This design was run with a modified .lib file in place of the original IHP SG13G2 PDK's. Gate delays, capacitances and power were changed (see the excerpt below), so these are not the results of the original IHP SG13G2. The PDK's .lef, .gds and wire RC files are unchanged.

$ cat src/rtl/bus_arb_mux.sv
// rtl/bus_arb_mux.sv - N-source arbiter feeding a single registered output stage
// with fixed-priority or round-robin grant selection.
module bus_arb_mux #(
  parameter int N_SRC  = 6,
  parameter int DATA_W = 32,
  parameter int MODE   = 0
) (
  input  logic                        clk,
  input  logic                        rst,
  input  logic [N_SRC-1:0]            req,
  input  logic [N_SRC*DATA_W-1:0]     in_data,
  output logic [N_SRC-1:0]            gnt,
  output logic                        out_valid,
  input  logic                        out_ready,
  output logic [DATA_W-1:0]           out_data,
  output logic [$clog2(N_SRC)-1:0]    out_src,
  output logic [15:0]                 xfer_cnt
);

  localparam int SW = $clog2(N_SRC);

  logic              out_valid_q, out_valid_d;
  logic [DATA_W-1:0] out_data_q, out_data_d;
  logic [SW-1:0]     out_src_q, out_src_d;
  logic [15:0]       xfer_cnt_q, xfer_cnt_d;
  logic [SW-1:0]     rr_ptr_q, rr_ptr_d;
  logic [SW-1:0]     sel;
  logic              load;
  int                idx;

  // Loops run from the lowest-precedence candidate up so the last hit wins.
  always_comb begin
    sel = '0;
    idx = 0;
    if (MODE == 0) begin
      for (int i = N_SRC - 1; i >= 0; i--) begin
        if (req[i]) sel = SW'(i);
      end
    end else begin
      for (int k = N_SRC; k >= 1; k--) begin
        idx = (int'(rr_ptr_q) + k) % N_SRC;
        if (req[idx]) sel = SW'(idx);
      end
    end
  end

  assign load = (~out_valid_q | out_ready) & (|req) & ~rst;
  assign gnt  = load ? (N_SRC'(1) << sel) : '0;

  always_comb begin
    out_valid_d = out_valid_q;
    out_data_d  = out_data_q;
    out_src_d   = out_src_q;
    rr_ptr_d    = rr_ptr_q;
    xfer_cnt_d  = xfer_cnt_q;
    if (out_valid_q && out_ready) xfer_cnt_d = xfer_cnt_q + 16'd1;
    if (load) begin
      out_valid_d = 1'b1;
      out_data_d  = in_data[int'(sel)*DATA_W +: DATA_W];
      out_src_d   = sel;
      if (MODE == 1) rr_ptr_d = sel;
    end else if (out_ready) begin
      out_valid_d = 1'b0;
    end
  end

  // rr_ptr resets to the last index so the first round-robin search begins at 0.
  always_ff @(posedge clk or posedge rst) begin
    if (rst) begin
      out_valid_q <= 1'b0;
      out_data_q  <= '0;
      out_src_q   <= '0;
      xfer_cnt_q  <= '0;
      rr_ptr_q    <= SW'(N_SRC - 1);
    end else begin
      out_valid_q <= out_valid_d;
      out_data_q  <= out_data_d;
      out_src_q   <= out_src_d;
      xfer_cnt_q  <= xfer_cnt_d;
      rr_ptr_q    <= rr_ptr_d;
    end
  end

  assign out_valid = out_valid_q;
  assign out_data  = out_data_q;
  assign out_src   = out_src_q;
  assign xfer_cnt  = xfer_cnt_q;

endmodule

$ cat config.mk
export PLATFORM = ihp-sg13g2
export DESIGN_NAME = bus_arb_mux
export DESIGN_NICKNAME = d
export VERILOG_FILES = /design/src/rtl/bus_arb_mux.sv
export SDC_FILE = /design/constraint.sdc
export NUM_CORES = 1
export LEC_CHECK = 0
export CAP_MARGIN = 20
export CORE_ASPECT_RATIO = 1.75
export CORE_MARGIN = 24
export CORE_UTILIZATION = 40
export CTS_CLUSTER_DIAMETER = 150
export DETAILED_ROUTE_END_ITERATION = 10
export DONT_BUFFER_PORTS = 1
export LIB_FILES = /design/modified/sg13g2_stdcell_typ_1p20V_25C.lib
export PLACE_DENSITY = 0.66
export SYNTH_ARGS = -nofsm -noshare
export SYNTH_HDL_FRONTEND = slang
export SYNTH_SLANG_ARGS = --single-unit
$ cat constraint.sdc
create_clock -name clk -period 1.85 [get_ports clk]
set_input_delay 0.37 -clock clk [delete_from_list [all_inputs] [get_ports clk]]
set_output_delay 0.37 -clock clk [all_outputs]
set_load 0.02 [all_outputs]
$ cat ihp-sg13g2_excerpts/config.mk
# From ihp-sg13g2/config.mk (excerpt)
# The design's config.mk overrides what is set with ?=.
export DONT_USE_CELLS += \
sg13g2_lgcp_1 \
sg13g2_sighold \
sg13g2_slgcp_1 \
sg13g2_dfrbp_2
export IO_PLACER_V ?= Metal2
export IO_PLACER_H ?= Metal3
export MIN_ROUTING_LAYER    ?= Metal2
export MAX_ROUTING_LAYER    ?= Metal5
$ cat ihp-sg13g2_excerpts/tech.lef
# From ihp-sg13g2/lef/sg13g2_tech.lef (excerpt)
LAYER Metal2
  TYPE ROUTING ;
  DIRECTION VERTICAL ;
  PITCH 0.48 ;
  WIDTH 0.20 ;
END Metal2
LAYER Metal3
  TYPE ROUTING ;
  DIRECTION HORIZONTAL ;
  PITCH 0.42 ;
  WIDTH 0.20 ;
END Metal3
LAYER Metal4
  TYPE ROUTING ;
  DIRECTION VERTICAL ;
  PITCH 0.48 ;
  WIDTH 0.20 ;
END Metal4
LAYER Metal5
  TYPE ROUTING ;
  DIRECTION HORIZONTAL ;
  PITCH 0.42 ;
  WIDTH 0.20 ;
END Metal5
# From ihp-sg13g2/lef/sg13g2_stdcell.lef (excerpt)
SITE CoreSite
  CLASS CORE ;
  SIZE 0.48 BY 3.78 ;
END CoreSite
$ cat ihp-sg13g2_excerpts/setRC.tcl
# From ihp-sg13g2/setRC.tcl (excerpt)
# Resistance in kohm and capacitance in pF, per um of wire. Final timing uses extracted values instead.
set_layer_rc -layer Metal2 -resistance 2.53519E-03 -capacitance 1.69121E-04
set_layer_rc -layer Metal3 -resistance 1.54329E-03 -capacitance 1.82832E-04
set_layer_rc -layer Metal4 -resistance 6.31424E-04 -capacitance 1.66454E-04
set_layer_rc -layer Metal5 -resistance 6.84051E-04 -capacitance 8.57431E-05
set_wire_rc -signal -resistance 2.07259E-03 -capacitance 1.73072E-04
set_wire_rc -clock -resistance 2.48603E-03 -capacitance 1.44812E-04
$ cat ihp-sg13g2_excerpts/modified/cells.lib
/* modified .lib (not the original values) */
/* An excerpt, not the whole library; the values are the modified ones that the flow read. It holds,
   for a selection of cell families, the type with the most total area after synthesis of run 1. It
   also covers part of the worst setup path after synthesis of run 1. Some of that path's arcs have
   their delay table, with only the index points near the path's slews and loads. The other tables
   are samples, cut to their first index points. Everything else is left out. */
/* /design/modified/sg13g2_stdcell_typ_1p20V_25C.lib (modified) */
library (sg13g2_stdcell_typ_1p20V_25C) {
  delay_model : table_lookup;
  capacitive_load_unit (1,pf);
  leakage_power_unit : "1pW";
  time_unit : "1ns";
  voltage_unit : "1V";
  nom_voltage : 1.2;
  power_lut_template (POWER_7x7ds1) {
    variable_1 : input_transition_time;
    variable_2 : total_output_net_capacitance;
  }
  lu_table_template (TIMING_DELAY_7x7ds1) {
    variable_1 : input_net_transition;
    variable_2 : total_output_net_capacitance;
  }
  power_lut_template (passive_POWER_7x1ds1) {
    variable_1 : input_transition_time;
  }
  cell (sg13g2_a22oi_1) {
    area : 10.8486;
    cell_leakage_power : 97.2055;
    pin (Y) {
      direction : "output";
      function : "!((A1*A2)+(B1*B2))";
      max_capacitance : 0.3;
      timing () {
        related_pin : "A1";
        timing_sense : negative_unate;
        timing_type : combinational;
        cell_rise (TIMING_DELAY_7x7ds1) {
          index_1 ("0.0186, 0.0966");
          index_2 ("0.001, 0.0234, 0.039");
          values ( \
            "0.037312, 0.128029, 0.190261", \
            "0.0565993, 0.151011, 0.2135" \
          );
        }
      }
      internal_power () {
        related_pin : "B2";
        rise_power (POWER_7x7ds1) {
          index_1 ("0.0186, 0.0966");
          index_2 ("0.001, 0.0234");
          values ( \
            "0.00363389, 0.00397703", \
            "0.00326202, 0.0036595" \
          );
        }
      }
    }
    pin (A1) {
      direction : "input";
      capacitance : 0.00288636;
      rise_capacitance : 0.00286493;
      fall_capacitance : 0.00290778;
    }
    pin (A2) {
      direction : "input";
      capacitance : 0.00287899;
      rise_capacitance : 0.00292677;
      fall_capacitance : 0.00283123;
    }
    pin (B1) {
      direction : "input";
      capacitance : 0.00282522;
      rise_capacitance : 0.0029528;
      fall_capacitance : 0.00269765;
    }
    pin (B2) {
      direction : "input";
      capacitance : 0.00280431;
      rise_capacitance : 0.00286327;
      fall_capacitance : 0.00274536;
    }
  }
  cell (sg13g2_and2_1) {
    area : 9.072;
    pin (X) {
      direction : "output";
      function : "(A*B)";
      max_capacitance : 0.3;
      timing () {
        related_pin : "B";
        timing_sense : positive_unate;
        timing_type : combinational;
        cell_rise (TIMING_DELAY_7x7ds1) {
          index_1 ("0.0186, 0.0966, 0.174");
          index_2 ("0.001, 0.0234");
          values ( \
            "0.0574002, 0.113163", \
            "0.0824434, 0.138845", \
            "0.0995166, 0.156889" \
          );
        }
      }
    }
    pin (A) {
      direction : "input";
      capacitance : 0.00325448;
      rise_capacitance : 0.00325679;
      fall_capacitance : 0.00325215;
    }
    pin (B) {
      direction : "input";
      capacitance : 0.00324623;
      rise_capacitance : 0.00331456;
      fall_capacitance : 0.00317791;
    }
  }
  cell (sg13g2_and3_1) {
    area : 12.7008;
    cell_leakage_power : 145.195;
    pin (X) {
      direction : "output";
      function : "(A*B*C)";
      max_capacitance : 0.3;
    }
    pin (A) {
      direction : "input";
      capacitance : 0.00324572;
      rise_capacitance : 0.00323661;
      fall_capacitance : 0.00325482;
    }
    pin (B) {
      direction : "input";
      capacitance : 0.00321844;
      rise_capacitance : 0.00327236;
      fall_capacitance : 0.00316453;
    }
    pin (C) {
      direction : "input";
      capacitance : 0.00322877;
      rise_capacitance : 0.00329806;
      fall_capacitance : 0.00315949;
    }
  }
  cell (sg13g2_and4_1) {
    area : 14.5152;
    pin (X) {
      direction : "output";
      function : "(A*B*C*D)";
      max_capacitance : 0.3;
      timing () {
        related_pin : "A";
        timing_sense : positive_unate;
        timing_type : combinational;
        cell_rise (TIMING_DELAY_7x7ds1) {
          index_1 ("0.6408, 1.263");
          index_2 ("0.001, 0.0234");
          values ( \
            "0.209446, 0.284656", \
            "0.269692, 0.356226" \
          );
        }
      }
    }
    pin (A) {
      direction : "input";
      capacitance : 0.00303331;
      rise_capacitance : 0.00301619;
      fall_capacitance : 0.00305042;
    }
    pin (B) {
      direction : "input";
      capacitance : 0.00319461;
      rise_capacitance : 0.00323873;
      fall_capacitance : 0.00315048;
    }
    pin (C) {
      direction : "input";
      capacitance : 0.00318872;
      rise_capacitance : 0.00324476;
      fall_capacitance : 0.00313268;
    }
    pin (D) {
      direction : "input";
      capacitance : 0.00319891;
      rise_capacitance : 0.00326703;
      fall_capacitance : 0.00313078;
    }
  }
  cell (sg13g2_buf_1) {
    area : 7.2576;
    cell_leakage_power : 113.627;
    pin (X) {
      direction : "output";
      function : "A";
      max_capacitance : 0.3;
      timing () {
        related_pin : "A";
        timing_sense : positive_unate;
        timing_type : combinational;
        cell_rise (TIMING_DELAY_7x7ds1) {
          index_1 ("0.0186, 0.0966");
          index_2 ("0.001, 0.0234, 0.039");
          values ( \
            "0.0352876, 0.0818736, 0.112813", \
            "0.0589118, 0.105952, 0.136941" \
          );
        }
      }
    }
    pin (A) {
      direction : "input";
      capacitance : 0.00219549;
      rise_capacitance : 0.00222395;
      fall_capacitance : 0.00216703;
    }
  }
  cell (sg13g2_dfrbpq_1) {
    area : 48.9888;
    cell_leakage_power : 433.939;
    pin (Q) {
      direction : "output";
      function : "IQ";
      max_capacitance : 0.3;
      timing () {
        related_pin : "CLK";
        timing_sense : non_unate;
        timing_type : rising_edge;
        cell_rise (TIMING_DELAY_7x7ds1) {
          index_1 ("0.0186, 0.0966, 0.174");
          index_2 ("0.001, 0.0234");
          values ( \
            "0.0953503, 0.135149", \
            "0.118269, 0.158418", \
            "0.133927, 0.174003" \
          );
        }
      }
    }
    pin (CLK) {
      direction : "input";
      capacitance : 0.00301895;
      rise_capacitance : 0.00323659;
      fall_capacitance : 0.00276504;
      internal_power () {
        rise_power (passive_POWER_7x1ds1) {
          index_1 ("0.0186, 0.0966");
          values ( \
            "0.0107154, 0.0103407" \
          );
        }
      }
    }
    pin (D) {
      direction : "input";
      capacitance : 0.00154739;
      rise_capacitance : 0.00153639;
      fall_capacitance : 0.00155839;
    }
    pin (RESET_B) {
      direction : "input";
      capacitance : 0.00554446;
      rise_capacitance : 0.00555528;
      fall_capacitance : 0.00553543;
    }
    ff (IQ,IQN) {
      clear : "RESET_B'";
      clocked_on : "CLK";
      next_state : "D";
    }
  }
  cell (sg13g2_inv_1) {
    area : 5.4432;
    cell_leakage_power : 37.8019;
    pin (Y) {
      direction : "output";
      function : "!(A)";
      max_capacitance : 0.3;
      timing () {
        related_pin : "A";
        timing_sense : negative_unate;
        timing_type : combinational;
        cell_rise (TIMING_DELAY_7x7ds1) {
          index_1 ("0.0186, 0.0966");
          index_2 ("0.18, 0.3");
          values ( \
            "0.362721, 0.594644", \
            "0.394484, 0.625948" \
          );
        }
      }
    }
    pin (A) {
      direction : "input";
      capacitance : 0.00372769;
      rise_capacitance : 0.00379496;
      fall_capacitance : 0.00366042;
    }
  }
  cell (sg13g2_mux2_1) {
    area : 18.144;
    cell_leakage_power : 295.607;
    pin (X) {
      direction : "output";
      function : "(!S*A0)+(S*A1)";
      max_capacitance : 0.3;
      timing () {
        related_pin : "A0";
        timing_sense : positive_unate;
        timing_type : combinational;
        cell_rise (TIMING_DELAY_7x7ds1) {
          index_1 ("0.0186, 0.0966, 0.174");
          index_2 ("0.001, 0.0234");
          values ( \
            "0.0412141, 0.0780547", \
            "0.0597405, 0.0967547", \
            "0.0723476, 0.109828" \
          );
        }
      }
    }
    pin (A0) {
      direction : "input";
      capacitance : 0.00239127;
      rise_capacitance : 0.00242779;
      fall_capacitance : 0.00235475;
    }
    pin (A1) {
      direction : "input";
      capacitance : 0.00248076;
      rise_capacitance : 0.00251713;
      fall_capacitance : 0.0024444;
    }
    pin (S) {
      direction : "input";
      capacitance : 0.00434327;
      rise_capacitance : 0.00438307;
      fall_capacitance : 0.00430347;
    }
  }
  cell (sg13g2_nand3b_1) {
    area : 12.7008;
    cell_leakage_power : 119.726;
    pin (Y) {
      direction : "output";
      function : "!(!A_N*B*C)";
      max_capacitance : 0.3;
      timing () {
        related_pin : "A_N";
        timing_sense : positive_unate;
        timing_type : combinational;
        cell_rise (TIMING_DELAY_7x7ds1) {
          index_1 ("0.0186, 0.0966, 0.174");
          index_2 ("0.001, 0.0234");
          values ( \
            "0.04173, 0.09082", \
            "0.0671437, 0.116715", \
            "0.0832831, 0.13319" \
          );
        }
      }
    }
    pin (A_N) {
      direction : "input";
      capacitance : 0.00275597;
      rise_capacitance : 0.00279312;
      fall_capacitance : 0.00271881;
    }
    pin (B) {
      direction : "input";
      capacitance : 0.00368663;
      rise_capacitance : 0.0038177;
      fall_capacitance : 0.00355555;
    }
    pin (C) {
      direction : "input";
      capacitance : 0.0037074;
      rise_capacitance : 0.00385783;
      fall_capacitance : 0.00355698;
    }
  }
  cell (sg13g2_nor2b_1) {
    area : 9.072;
    cell_leakage_power : 80.76;
    pin (Y) {
      direction : "output";
      function : "!(A+!B_N)";
      max_capacitance : 0.3;
      timing () {
        related_pin : "A";
        timing_sense : negative_unate;
        timing_type : combinational;
        cell_rise (TIMING_DELAY_7x7ds1) {
          index_1 ("0.0186, 0.0966");
          index_2 ("0.001, 0.0234, 0.039");
          values ( \
            "0.0236657, 0.112619, 0.173032", \
            "0.0390302, 0.136251, 0.196741" \
          );
        }
      }
    }
    pin (A) {
      direction : "input";
      capacitance : 0.00263113;
      rise_capacitance : 0.00269764;
      fall_capacitance : 0.00256462;
    }
    pin (B_N) {
      direction : "input";
      capacitance : 0.00203934;
      rise_capacitance : 0.00206652;
      fall_capacitance : 0.00201217;
    }
  }
  cell (sg13g2_o21ai_1) {
    area : 9.072;
    cell_leakage_power : 120.308;
    pin (Y) {
      direction : "output";
      function : "!((A1+A2)*B1)";
      max_capacitance : 0.3;
      timing () {
        related_pin : "A1";
        timing_sense : negative_unate;
        timing_type : combinational;
        cell_rise (TIMING_DELAY_7x7ds1) {
          index_1 ("0.0186, 0.0966");
          index_2 ("0.001, 0.0234, 0.039");
          values ( \
            "0.0521364, 0.174429, 0.258168", \
            "0.0743717, 0.199705, 0.283664" \
          );
        }
      }
      internal_power () {
        related_pin : "B1";
        rise_power (POWER_7x7ds1) {
          index_1 ("0.0186, 0.0966");
          index_2 ("0.001, 0.0234");
          values ( \
            "0.00200232, 0.00260952", \
            "0.00182099, 0.00233046" \
          );
        }
      }
    }
    pin (A1) {
      direction : "input";
      capacitance : 0.00286582;
      rise_capacitance : 0.00294455;
      fall_capacitance : 0.00278708;
    }
    pin (A2) {
      direction : "input";
      capacitance : 0.00283951;
      rise_capacitance : 0.00299841;
      fall_capacitance : 0.00268061;
    }
    pin (B1) {
      direction : "input";
      capacitance : 0.00272819;
      rise_capacitance : 0.00280468;
      fall_capacitance : 0.00265169;
    }
  }
  cell (sg13g2_or2_1) {
    area : 9.072;
    cell_leakage_power : 134.427;
    pin (X) {
      direction : "output";
      function : "(A+B)";
      max_capacitance : 0.3;
      timing () {
        related_pin : "A";
        timing_sense : positive_unate;
        timing_type : combinational;
        cell_rise (TIMING_DELAY_7x7ds1) {
          index_1 ("0.0186, 0.0966");
          index_2 ("0.001, 0.0234, 0.039");
          values ( \
            "0.0529847, 0.115001, 0.155828", \
            "0.0879186, 0.150426, 0.191303" \
          );
        }
      }
    }
    pin (A) {
      direction : "input";
      capacitance : 0.00251812;
      rise_capacitance : 0.00250849;
      fall_capacitance : 0.00252775;
    }
    pin (B) {
      direction : "input";
      capacitance : 0.00234306;
      rise_capacitance : 0.00239594;
      fall_capacitance : 0.00229018;
    }
  }
  cell (sg13g2_xnor2_1) {
    area : 14.5152;
    cell_leakage_power : 212.296;
    pin (Y) {
      direction : "output";
      function : "!(A^B)";
      max_capacitance : 0.3;
      timing () {
        related_pin : "A";
        timing_sense : non_unate;
        timing_type : combinational;
        cell_rise (TIMING_DELAY_7x7ds1) {
          index_1 ("0.0186, 0.0966, 0.174");
          index_2 ("0.001, 0.0234");
          values ( \
            "0.0446048, 0.15286", \
            "0.067189, 0.179238", \
            "0.0812187, 0.202021" \
          );
        }
      }
    }
    pin (A) {
      direction : "input";
      capacitance : 0.00680237;
      rise_capacitance : 0.00684253;
      fall_capacitance : 0.00676221;
    }
    pin (B) {
      direction : "input";
      capacitance : 0.00615686;
      rise_capacitance : 0.00618263;
      fall_capacitance : 0.00613108;
    }
  }
}
The following results are with the modified .lib, not the original.
* Cells and area after synthesis of run 1, for the excerpt's cell types
** Instances and area
- dfrbpq_1 :: number 52, total area 2547.4 um^2
- a22oi_1 :: number 95, total area 1030.6 um^2
- o21ai_1 :: number 32, total area 290.3 um^2
- buf_1 :: number 38, total area 275.8 um^2
- nand3b_1 :: number 19, total area 241.3 um^2
- inv_1 :: number 38, total area 206.8 um^2
- xnor2_1 :: number 12, total area 174.2 um^2
- and3_1 :: number 13, total area 165.1 um^2
- nor2b_1 :: number 13, total area 117.9 um^2
- and4_1 :: number 7, total area 101.6 um^2
- and2_1 :: number 8, total area 72.6 um^2
- mux2_1 :: number 1, total area 18.1 um^2
- or2_1 :: number 2, total area 18.1 um^2
- other types (16) :: number 108, total area 1132.2 um^2
- all cells :: number 438, total area 6392.2 um^2

* Cell delays on the worst setup path before layout of run 1
OpenSTA, ideal clock, no wires.
** Launch
- Kind :: input to output
- Arrival at the input port :: 0.3700 ns
** Arcs
- inv_1 :: pins A->Y, edge in and out fall->rise, input slew 0.0000 ns, fanout 61, load capacitance 0.3205 pF, arc delay 0.6268 ns, output arrival 0.9968 ns
- and4_1 :: pins A->X, edge in and out rise->rise, input slew 0.9057 ns, fanout 1, load capacitance 0.0022 pF, arc delay 0.2395 ns, output arrival 1.2362 ns
- buf_1 :: pins A->X, edge in and out rise->rise, input slew 0.0485 ns, fanout 7, load capacitance 0.0166 pF, arc delay 0.0768 ns, output arrival 1.3131 ns
- buf_1 :: pins A->X, edge in and out rise->rise, input slew 0.0547 ns, fanout 10, load capacitance 0.0302 pF, arc delay 0.1066 ns, output arrival 1.4197 ns
- and2_1 :: pins B->X, edge in and out rise->rise, input slew 0.0933 ns, fanout 1, load capacitance 0.0200 pF, arc delay 0.1292 ns, output arrival 1.5489 ns
** At the end point
- Data arrival time :: 1.5489 ns
- Required time :: 1.4800 ns
- Slack :: -0.0689 ns

The following results are with the modified .lib, not the original.
==> results of run 1 <==
## placed cells by master (no fill, tap or decap), drive strengths merged, types with 3 or more instances in the layout
cell type  instances
nand2             17
a21oi             16
xnor2             12
buf               55
a221oi            21
nor2               5
inv               38
and2               8
nor2b             13
nor4               3
o21ai             32
and3              13
dfrbpq            52
nand3             25
and4               8
a22oi             95
nand3b            19
xor2               4
## power by group
group / internal, mW / total (mW) / switching [mW]
Sequential: 1.71 / 1.94 / 0.236
Combinational: 0.161 / 0.346 / 0.186
Clock: 0.547 / 0.832 / 0.285
Total: 2.41 / 3.12 / 0.706
## area by class of cell
type	instances	area (sq um)
fill	981	8891
multi-input combinational	303	3297
sequential	52	2547
timing repair buffer	42	312.1
clock buffer	13	270.3
inverter	38	208.7
## worst max-delay path, cell delays in order
cell and delay (ns):
nor2_1 0.11, buf_1 0.12, and4_1 0.21, and2_1 0.16
## routing by layer
layer | wire [um] | vias up | share of wire | global-route usage
Metal2 | 11460 | 1774 | 0.51 | 0.2475
Metal4 | 836 | 2 | 0.038 | 0.001801
Metal5 | 5 | - | 0.00022 | 0
Metal3 | 9983 | 175 | 0.45 | 0.1461
Metal1 | - | 1711 | - | -
## final timing paths
kind,start,to
setup / recovery,req[1],gnt[5]
hold / removal,out_src[0],out_src[0]
setup reg to reg,out_valid,xfer_cnt[15]
hold reg to reg,out_src[0],out_src[0]
max in group asynchronous,rst,out_data[19]
min in group asynchronous,rst,out_src[2]
## kinds of logic (layout without fill, tap and decap cells)
logic type / count (synthesis) / in the layout / share of synthesized area
AO/OA/AOI/OAI: 166 / 166 / 0.2810
AND/OR/NAND/NOR: 120 / 120 / 0.1950
buffers and inverters: 83 / 93 / 0.08629
flip-flops: 52 / 52 / 0.3985
XOR/XNOR: 16 / 16 / 0.03633
multiplexers: 1 / 1 / 0.002838
## registers in the layout, summed over array words and instances (netlist names)
signal     flops
out_data      32
xfer_cnt      16
out_src        3
out_valid      1
## cell usage after synthesis, drive strengths merged
| master | count | area (sq um) |
|---|---|---|
| a22oi | 95 | 1031 |
| dfrbpq | 52 | 2547 |
| buf | 45 | 344.7 |
| inv | 38 | 206.8 |
| o21ai | 32 | 290.3 |
| nand3 | 25 | 226.8 |
| a221oi | 21 | 304.8 |
| nand3b | 19 | 241.3 |
| nand2 | 17 | 123.4 |
| a21oi | 16 | 145.2 |
| and3 | 13 | 165.1 |
| nor2b | 13 | 117.9 |
| xnor2 | 12 | 174.2 |
| and2 | 8 | 72.58 |
| and4 | 8 | 117.9 |
| nor2 | 5 | 36.29 |
| xor2 | 4 | 58.06 |
| nor4 | 3 | 54.43 |
| a21o | 2 | 25.40 |
| nand2b | 2 | 18.14 |
| nand4 | 2 | 21.77 |
| nor3 | 2 | 18.14 |
| or2 | 2 | 18.14 |
| mux2 | 1 | 18.14 |
| or4 | 1 | 14.52 |
==> results.py, run 1 <==
metrics = {
    "outcome": {
        "status": "complete, no violations",
    },
    "sta": {
        "setup_slack_ns": 0.4949,
        "worst_slew_pin_slew_ns": 0.3725,
        "finalClockSkew_ns": 0.001820,
        "drv_fanout": 0,
        "finalHoldViolations": 0,
        "final.setup.tns_ns": 0,
        "finalCritPeriodShare": 0.7325,
        "fmax_ghz": 0.7380,
        "max-slew-margin-rel": 0.8514,
        "report.final.slew_viol_count": 0,
        "setup_viol": 0,
        "rsz0062_at_grt": "false",
        "hold_slack_ns": 0.2208,
        "period_needed_ns": 1.355,
    },
    "placement": {
        "pre_cts_ws_ns": 0.4836,
        "dp_hpwl_um": 19220,
        "io_buffers": 0,
        "gp_congestion": 0.6436,
        "place_inst": 435,
        "place_area_sq_um": 6365,
    },
    "route": {
        "dr.pass1.iters": 5,
        "vias": 3662,
        "drtIter0Drc": 282,
        "vias_per_cell": 8.174,
        "route.detailed.wl_per_inst_um": 49.75,
        "drt_wl_total_um": 22290,
        "post-route-drc-count": 0,
        "final_antenna_net_count": 0,
    },
    "die": {
        "tap_cells": 0,
        "row_count": 43,
        "io_pins": 259,
        "die_h_um": 215.3,
        "die-area_sq_um": 30910,
        "die_w_um": 143.6,
        "core_area_sq_um": 15530,
        "initial_utilization": 0.4119,
    },
    "worst_setup_path": {
        "start_kind": "primary input",
        "worstSetupPathType": "primary input to primary output",
        "required_ns": 1.48,
        "r2r_slack_ns": 0.75,
        "rr_worst_depth": 5,
        "endpoint_kind": "primary output",
        "cp.arrival_ns": 0.99,
        "worstPathMaxFanout": 6,
    },
    "clock_network": {
        "cts_root_buf": "buf_8",
        "clk_latency_ns": 0.12,
        "cts_sinks": 52,
        "cts-resized-gates": 0,
        "cts_buffer_depth": 2,
        "holdBufCountCts": 0,
        "cts_made_buffers": 9,
        "cts_tree": "built",
        "clkTransAtPathRegs_ns": 0.02,
        "htreeDepth": 3,
        "cts_setup_buffers": 0,
    },
    "layout": {
        "drive_gt1_frac": 0.04018,
        "area_delta_synth_final_pct": 3.745,
        "fin_cells": 448,
        "post-route-util": 0.4274,
        "layout.nets": 647,
        "diodes": 0,
        "fin_area_sq_um": 6635,
    },
    "hold_path": {
        "hold_depth": 1,
        "hp-class": "flop to flop",
    },
    "power": {
        "p_per_area_nw_per_um2": 470.1,
        "vdd_drop_max_uv": 7472,
        "p_leak_nw": 469.6,
        "p_total_mw": 3.119,
    },
    "yosys": {
        "yosysWarnings": 1,
        "syn_nets": 639,
        "ys_ff_latch": 52,
        "synth_cell_type_count": 29,
        "seq_area_frac_synth": 0.3985,
        "synth_area_sq_um": 6396,
        "synth_cells": 438,
        "syn_avg_cell_area_sq_um": 14.60,
    },
    "grt": {
        "antenna_found_initial": 0,
        "grt_pass1_vias": 3673,
        "overflow": 0,
        "grt_max_degree": 49,
        "grt_pass1_wl_um": 30990,
        "grt_usage": 0.09609,
    },
    "flow_run": {
        "cap_violations": 0,
    },
}
Power figures use the tool's default switching activity.
==> run 2, diff against run 1 <==
==> constraint.sdc (replaced) <==
create_clock -name clk -period 1.1 [get_ports clk]
set_input_delay 0.22 -clock clk [delete_from_list [all_inputs] [get_ports clk]]
set_output_delay 0.22 -clock clk [all_outputs]
set_load 0.02 [all_outputs]
The following results are with the modified .lib, not the original.
==> run 2 against run 1 <==
Effect of this change: sequential share of layout area shrank 0.44 points; via count shrank 2.4%; combinational power grew 69%; wire length shrank 0.30%; power grew 69%; global-route usage is essentially flat; sequential power grew 68%; die area is the same; largest cell class unchanged; first-iteration DRC count grew 4.6%.
==> results.py, run 2 (synthesis results as in run 1) <==
metrics = {
    "worst_setup_path": {
        "r2r_slack_ns": 0.12,
        "required_ns": 0.88,
        "worstSetupPathType": "flop to primary output",
        "start_kind": "flop",
        "critPathBufInv": 0,
        "slowest_delay_ns": 0.23,
        "path_cells": "nand2b_1 > and4_1 > and2_1",
        "cp.arrival_ns": 0.77,
        "cpMaxStageDelayCell": "and4_1",
        "endpoint_kind": "primary output",
        "worstPathMaxFanout": 5,
        "cpLargestDelayFamily": "simple AND/OR/NAND/NOR gates",
    },
    "clock_network": {
        "htreeDepth": 3,
        "cts_setup_buffers": 0,
        "cts_root_buf": "buf_8",
        "clkTransAtPathRegs_ns": 0.02,
        "cts_tree": "built",
        "cts_made_buffers": 9,
        "cts_buffer_depth": 2,
        "holdBufCountCts": 0,
        "cts_sinks": 52,
        "clk_latency_ns": 0.12,
        "cts-resized-gates": 0,
    },
    "route": {
        "drt_wl_total_um": 22220,
        "final_antenna_net_count": 0,
        "post-route-drc-count": 0,
        "dr.pass1.iters": 4,
        "route.detailed.wl_per_inst_um": 48.62,
        "drtIter0Drc": 295,
        "vias_per_cell": 7.823,
        "vias": 3575,
    },
    "layout": {
        "final_common_cell": "a22oi_1",
        "largest_reg_flops": 32,
        "post-route-util": 0.4323,
        "layout.nets": 656,
        "diodes": 0,
        "final_cell_mix": "a22oi_1, dfrbpq_1, buf_1",
        "area_delta_synth_final_pct": 4.936,
        "drive_gt1_frac": 0.04158,
        "fin_cells": 457,
    },
    "power": {
        "p_leak_nw": 465.3,
        "seqPwrFrac": 0.620,
        "vdd_drop_max_uv": 11010,
        "p_sw_mw": 1.199,
        "p_sw_frac": 0.2278,
        "p_per_area_nw_per_um2": 783.9,
        "pwr-share-comb": 0.111,
        "power_frac_clock": 0.269,
        "internal-power_mw": 4.062,
    },
    "sta": {
        "setup_viol": 0,
        "period_needed_ns": 0.9926,
        "drv_fanout": 0,
        "finalCritPeriodShare": 0.9024,
        "finalClockSkew_ns": 0.004857,
        "rsz0062_at_grt": "false",
        "max-slew-margin-rel": 0.9202,
        "report.final.slew_viol_count": 0,
        "worst_slew_pin_slew_ns": 0.2000,
        "finalHoldViolations": 0,
        "final.setup.tns_ns": 0,
        "fmax_ghz": 1.007,
        "hold_slack_ns": 0.1529,
    },
    "grt": {
        "antenna_found_initial": 0,
        "grt_max_degree": 49,
        "grt_usage": 0.09566,
        "grt_pass1_vias": 3556,
        "grt_pass1_wl_um": 30480,
        "overflow": 0,
    },
    "die": {
        "die_w_um": 143.6,
        "die_h_um": 215.3,
        "core_area_sq_um": 15530,
        "io_pins": 259,
        "die-area_sq_um": 30910,
        "row_count": 43,
        "initial_utilization": 0.4119,
        "tap_cells": 0,
    },
    "hold_path": {
        "hp-class": "primary input to flop",
    },
    "placement": {
        "place_inst": 444,
        "io_buffers": 0,
        "gp_congestion": 0.6369,
        "dp_hpwl_um": 19420,
    },
    "flow_run": {
        "cap_violations": 0,
    },
    "outcome": {
        "status": "complete, no violations",
    },
}
-- run 2: cell count changes in the layout (fill, tap and decap cells not counted) --
cell   delta
inv_2     -1
buf_4     +1
inv_4     +1
buf_1     +8
-- run 2: worst reg2reg max path, delay by kind of cell (launching register included) --
kind                   cells  stage delay [ns]
XOR/XNOR                   1             0.09
buffers and inverters      1             0.10
flip-flops                 1             0.17
AND/OR/NAND/NOR            4             0.54
-- run 2: power groups by stage --
stage	clock (mW)	sequential (mW)	combinational, mW
final	1.41	3.26	0.585
after global routing	1.50	3.30	0.655
after CTS	1.44	3.28	0.585
after detailed placement	0	3.29	0.584
after global placement	0	3.29	0.563
after floorplan	0	3.18	0.486
-- run 2: per-stage QoR --
| stage | setup slack [ns] | total power [mW] | area, sq um |
|---|---|---|---|
| final | 0.1074 | 5.261 | 6711 |
| after global routing | 0.03275 | 5.459 | 6711 |
| after CTS | 0.09330 | 5.298 | 6711 |
| after detailed placement | 0.07456 | 3.877 | 6441 |
| after global placement | 0.1023 | 3.854 | 6441 |
| after floorplan | 0.03904 | 3.666 | 6401 |
-- run 2: area by class of cell --
| cell class | instances | area (sq um) |
|---|---|---|
| Clock buffer | 13 | 270.3 |
| Multi-Input combinational cell | 303 | 3297 |
| Timing Repair Buffer | 51 | 384.7 |
| Sequential cell | 52 | 2547 |
| Fill cell | 973 | 8814 |
| Inverter | 38 | 212.3 |
-- run 2: path summary, 6_finish.rpt --
kind / startpoint / endpoint / cells after the start
max reg2reg: out_valid / xfer_cnt[15] / 6
min: rst / out_valid / 1
max: out_valid / gnt[5] / 3
max in group asynchronous: rst / xfer_cnt[7] / 4
min reg2reg: out_src[2] / out_src[2] / 2
min in group asynchronous: rst / out_data[2] / 2
-- run 2: per-layer routing --
metal   global-route usage  routed length, um  vias to the layer above
Metal1                   -                  -                     1718
Metal5                   0                  0                        -
Metal4            0.002402                874                        0
Metal3              0.1446               9778                      142
Metal2              0.2469              11570                     1715
==> run 3, diff against run 2 <==
--- a/config.mk
+++ b/config.mk
@@ -13,7 +13,7 @@
 export DETAILED_ROUTE_END_ITERATION = 10
 export DONT_BUFFER_PORTS = 1
 export LIB_FILES = /design/modified/sg13g2_stdcell_typ_1p20V_25C.lib
-export PLACE_DENSITY = 0.66
+export PLACE_DENSITY = 0.64
 export SYNTH_ARGS = -nofsm -noshare
 export SYNTH_HDL_FRONTEND = slang
 export SYNTH_SLANG_ARGS = --single-unit
==> constraint.sdc (replaced) <==
create_clock -name clk -period 1.2 [get_ports clk]
set_input_delay 0.24 -clock clk [delete_from_list [all_inputs] [get_ports clk]]
set_output_delay 0.24 -clock clk [all_outputs]
set_load 0.02 [all_outputs]
The following results are with the modified .lib, not the original.
==> run 3 against run 2 <==
Effect of this change: clock-buffer cell count unchanged; core utilization is 0.20 points higher; first-iteration DRC count is 16% lower; design area rose by 0.46%; clock skew down 0.0025 ns; die area did not move; non-clock buffer count decreased by 1; setup slack gained 0.068 ns; final cell count down 0.22%; combinational power shrank 6.3%; sequential cell count did not move; critical path type unchanged; largest cell class unchanged.
==> results.py, run 3 (synthesis results as in run 1) <==
metrics = {
    "die": {
        "die_w_um": 143.6,
        "io_pins": 259,
        "tap_cells": 0,
        "die-area_sq_um": 30910,
        "die_h_um": 215.3,
        "row_count": 43,
        "core_area_sq_um": 15530,
        "initial_utilization": 0.4119,
    },
    "worst_setup_path": {
        "rr_worst_depth": 5,
        "worstReg2RegEnd": "xfer_cnt[15]",
        "worstPathMaxFanout": 8,
        "regToRegStartpoint": "out_valid",
        "r2r_slack_ns": 0.23,
        "start_kind": "flop",
        "worstSetupPathType": "flop to primary output",
        "required_ns": 0.96,
        "cp.arrival_ns": 0.78,
        "endpoint_kind": "primary output",
    },
    "clock_network": {
        "cts-resized-gates": 0,
        "cts_made_buffers": 9,
        "cts_tree": "built",
        "cts_buffer_depth": 2,
        "clk_latency_ns": 0.12,
        "cts_setup_buffers": 0,
        "cts_root_buf": "buf_8",
        "htreeDepth": 3,
        "cts_sinks": 52,
        "clkTransAtPathRegs_ns": 0.02,
        "holdBufCountCts": 0,
    },
    "route": {
        "route.detailed.wl_per_inst_um": 48.37,
        "drt_wl_total_um": 22060,
        "post-route-drc-count": 0,
        "dr_wl_metal4_um": 1030,
        "vias": 3606,
        "drtIter0Drc": 247,
        "vias_per_cell": 7.908,
        "dr.max_layer_used": "Metal4",
        "wirelength_metal2_um": 11020,
        "metal3_length_um": 10010,
        "dr.pass1.iters": 4,
        "final_antenna_net_count": 0,
    },
    "layout": {
        "multi_input_comb_area_sq_um": 3297,
        "drive_gt1_frac": 0.04825,
        "layout.nets": 655,
        "regArea_sq_um": 2547,
        "largest_reg_flops": 32,
        "fill_cells": 976,
        "final_common_cell": "a22oi_1",
        "final_cell_mix": "a22oi_1, dfrbpq_1, buf_1",
        "area_delta_synth_final_pct": 5.418,
        "fin_area_sq_um": 6742,
        "diodes": 0,
    },
    "grt": {
        "grt_max_degree": 49,
        "antenna_found_initial": 0,
        "grt_pass1_vias": 3640,
        "grt_pass1_wl_um": 30700,
        "overflow": 0,
        "grt_usage": 0.09523,
    },
    "sta": {
        "fmax_ghz": 0.9760,
        "rsz0062_at_grt": "false",
        "worst_slew_pin_slew_ns": 0.2131,
        "max-slew-margin-rel": 0.9150,
        "finalCritPeriodShare": 0.8538,
        "period_needed_ns": 1.025,
        "report.final.slew_viol_count": 0,
        "finalClockSkew_ns": 0.002334,
        "setup_viol": 0,
        "hold_slack_ns": 0.1797,
        "final.setup.tns_ns": 0,
        "setup_slack_ns": 0.1754,
        "finalHoldViolations": 0,
        "drv_fanout": 0,
    },
    "hold_path": {
        "hp-start": "rst",
        "hp-class": "primary input to flop",
        "min_to": "out_valid",
        "hold_depth": 1,
    },
    "power": {
        "internal-power_mw": 3.739,
        "p_total_mw": 4.824,
        "seqPwrFrac": 0.620,
        "p_per_area_nw_per_um2": 715.5,
        "p_sw_frac": 0.2249,
        "p_leak_nw": 465.6,
        "vdd_drop_max_uv": 5264,
        "p_sw_mw": 1.085,
        "pwr-share-comb": 0.114,
        "power_frac_clock": 0.266,
    },
    "placement": {
        "io_buffers": 0,
        "place_area_sq_um": 6472,
        "dp_hpwl_um": 19000,
        "gp_congestion": 0.6123,
        "pre_cts_ws_ns": 0.1491,
    },
    "flow_run": {
        "cap_violations": 0,
    },
    "outcome": {
        "status": "complete, no violations",
    },
}
-- run 3: routing by layer --
layer / global-route usage / vias up
Metal1: - / 1716
Metal2: 0.2402 / 1751
Metal3: 0.1475 / 139
Metal4: 0.003452 / 0
Metal5: 0 / -
-- run 3: worst max-delay path by stage --
| stage | startpoint | endpoint | slack [ns] | cells after the start |
|---|---|---|---|---|
| finish | out_valid | gnt[5] | 0.18 | 3 |
| global route | out_valid | gnt[5] | 0.10 | 3 |
| CTS | out_valid | gnt[5] | 0.15 | 3 |
| detailed placement | req[0] | out_data[21] | 0.15 | 7 |
| global placement | req[0] | out_data[3] | 0.18 | 7 |
| floorplan | rst | gnt[4] | 0.1 | 5 |
-- run 3: power groups by stage --
stage | clock [mW] | combinational, mW | sequential (mW)
after floorplan | 0 | 0.446 | 2.92
after global placement | 0 | 0.532 | 3.02
after detailed placement | 0 | 0.546 | 3.02
after CTS | 1.31 | 0.546 | 3.01
after global routing | 1.36 | 0.615 | 3.03
final | 1.28 | 0.548 | 2.99
-- run 3: critical path: stages (launching register included) --
cell,delay [ns]
dfrbpq_1,0.16
nand2b_1,0.10
and4_1,0.24
and2_1,0.17
-- run 3: per-stage QoR --
stage | util | std cells
after floorplan | - | 438
after global placement | 0.4169 | 443
after detailed placement | 0.4169 | 443
after CTS | 0.4343 | 456
after global routing | 0.4343 | 456
final | 0.4343 | 456
-- run 3: area by class of cell --
cell class,count,share of cell area
Multi-Input combinational cell,303,0.4890
Sequential cell,52,0.3778
Timing Repair Buffer,50,0.06163
Clock buffer,13,0.04010
Inverter,38,0.03149
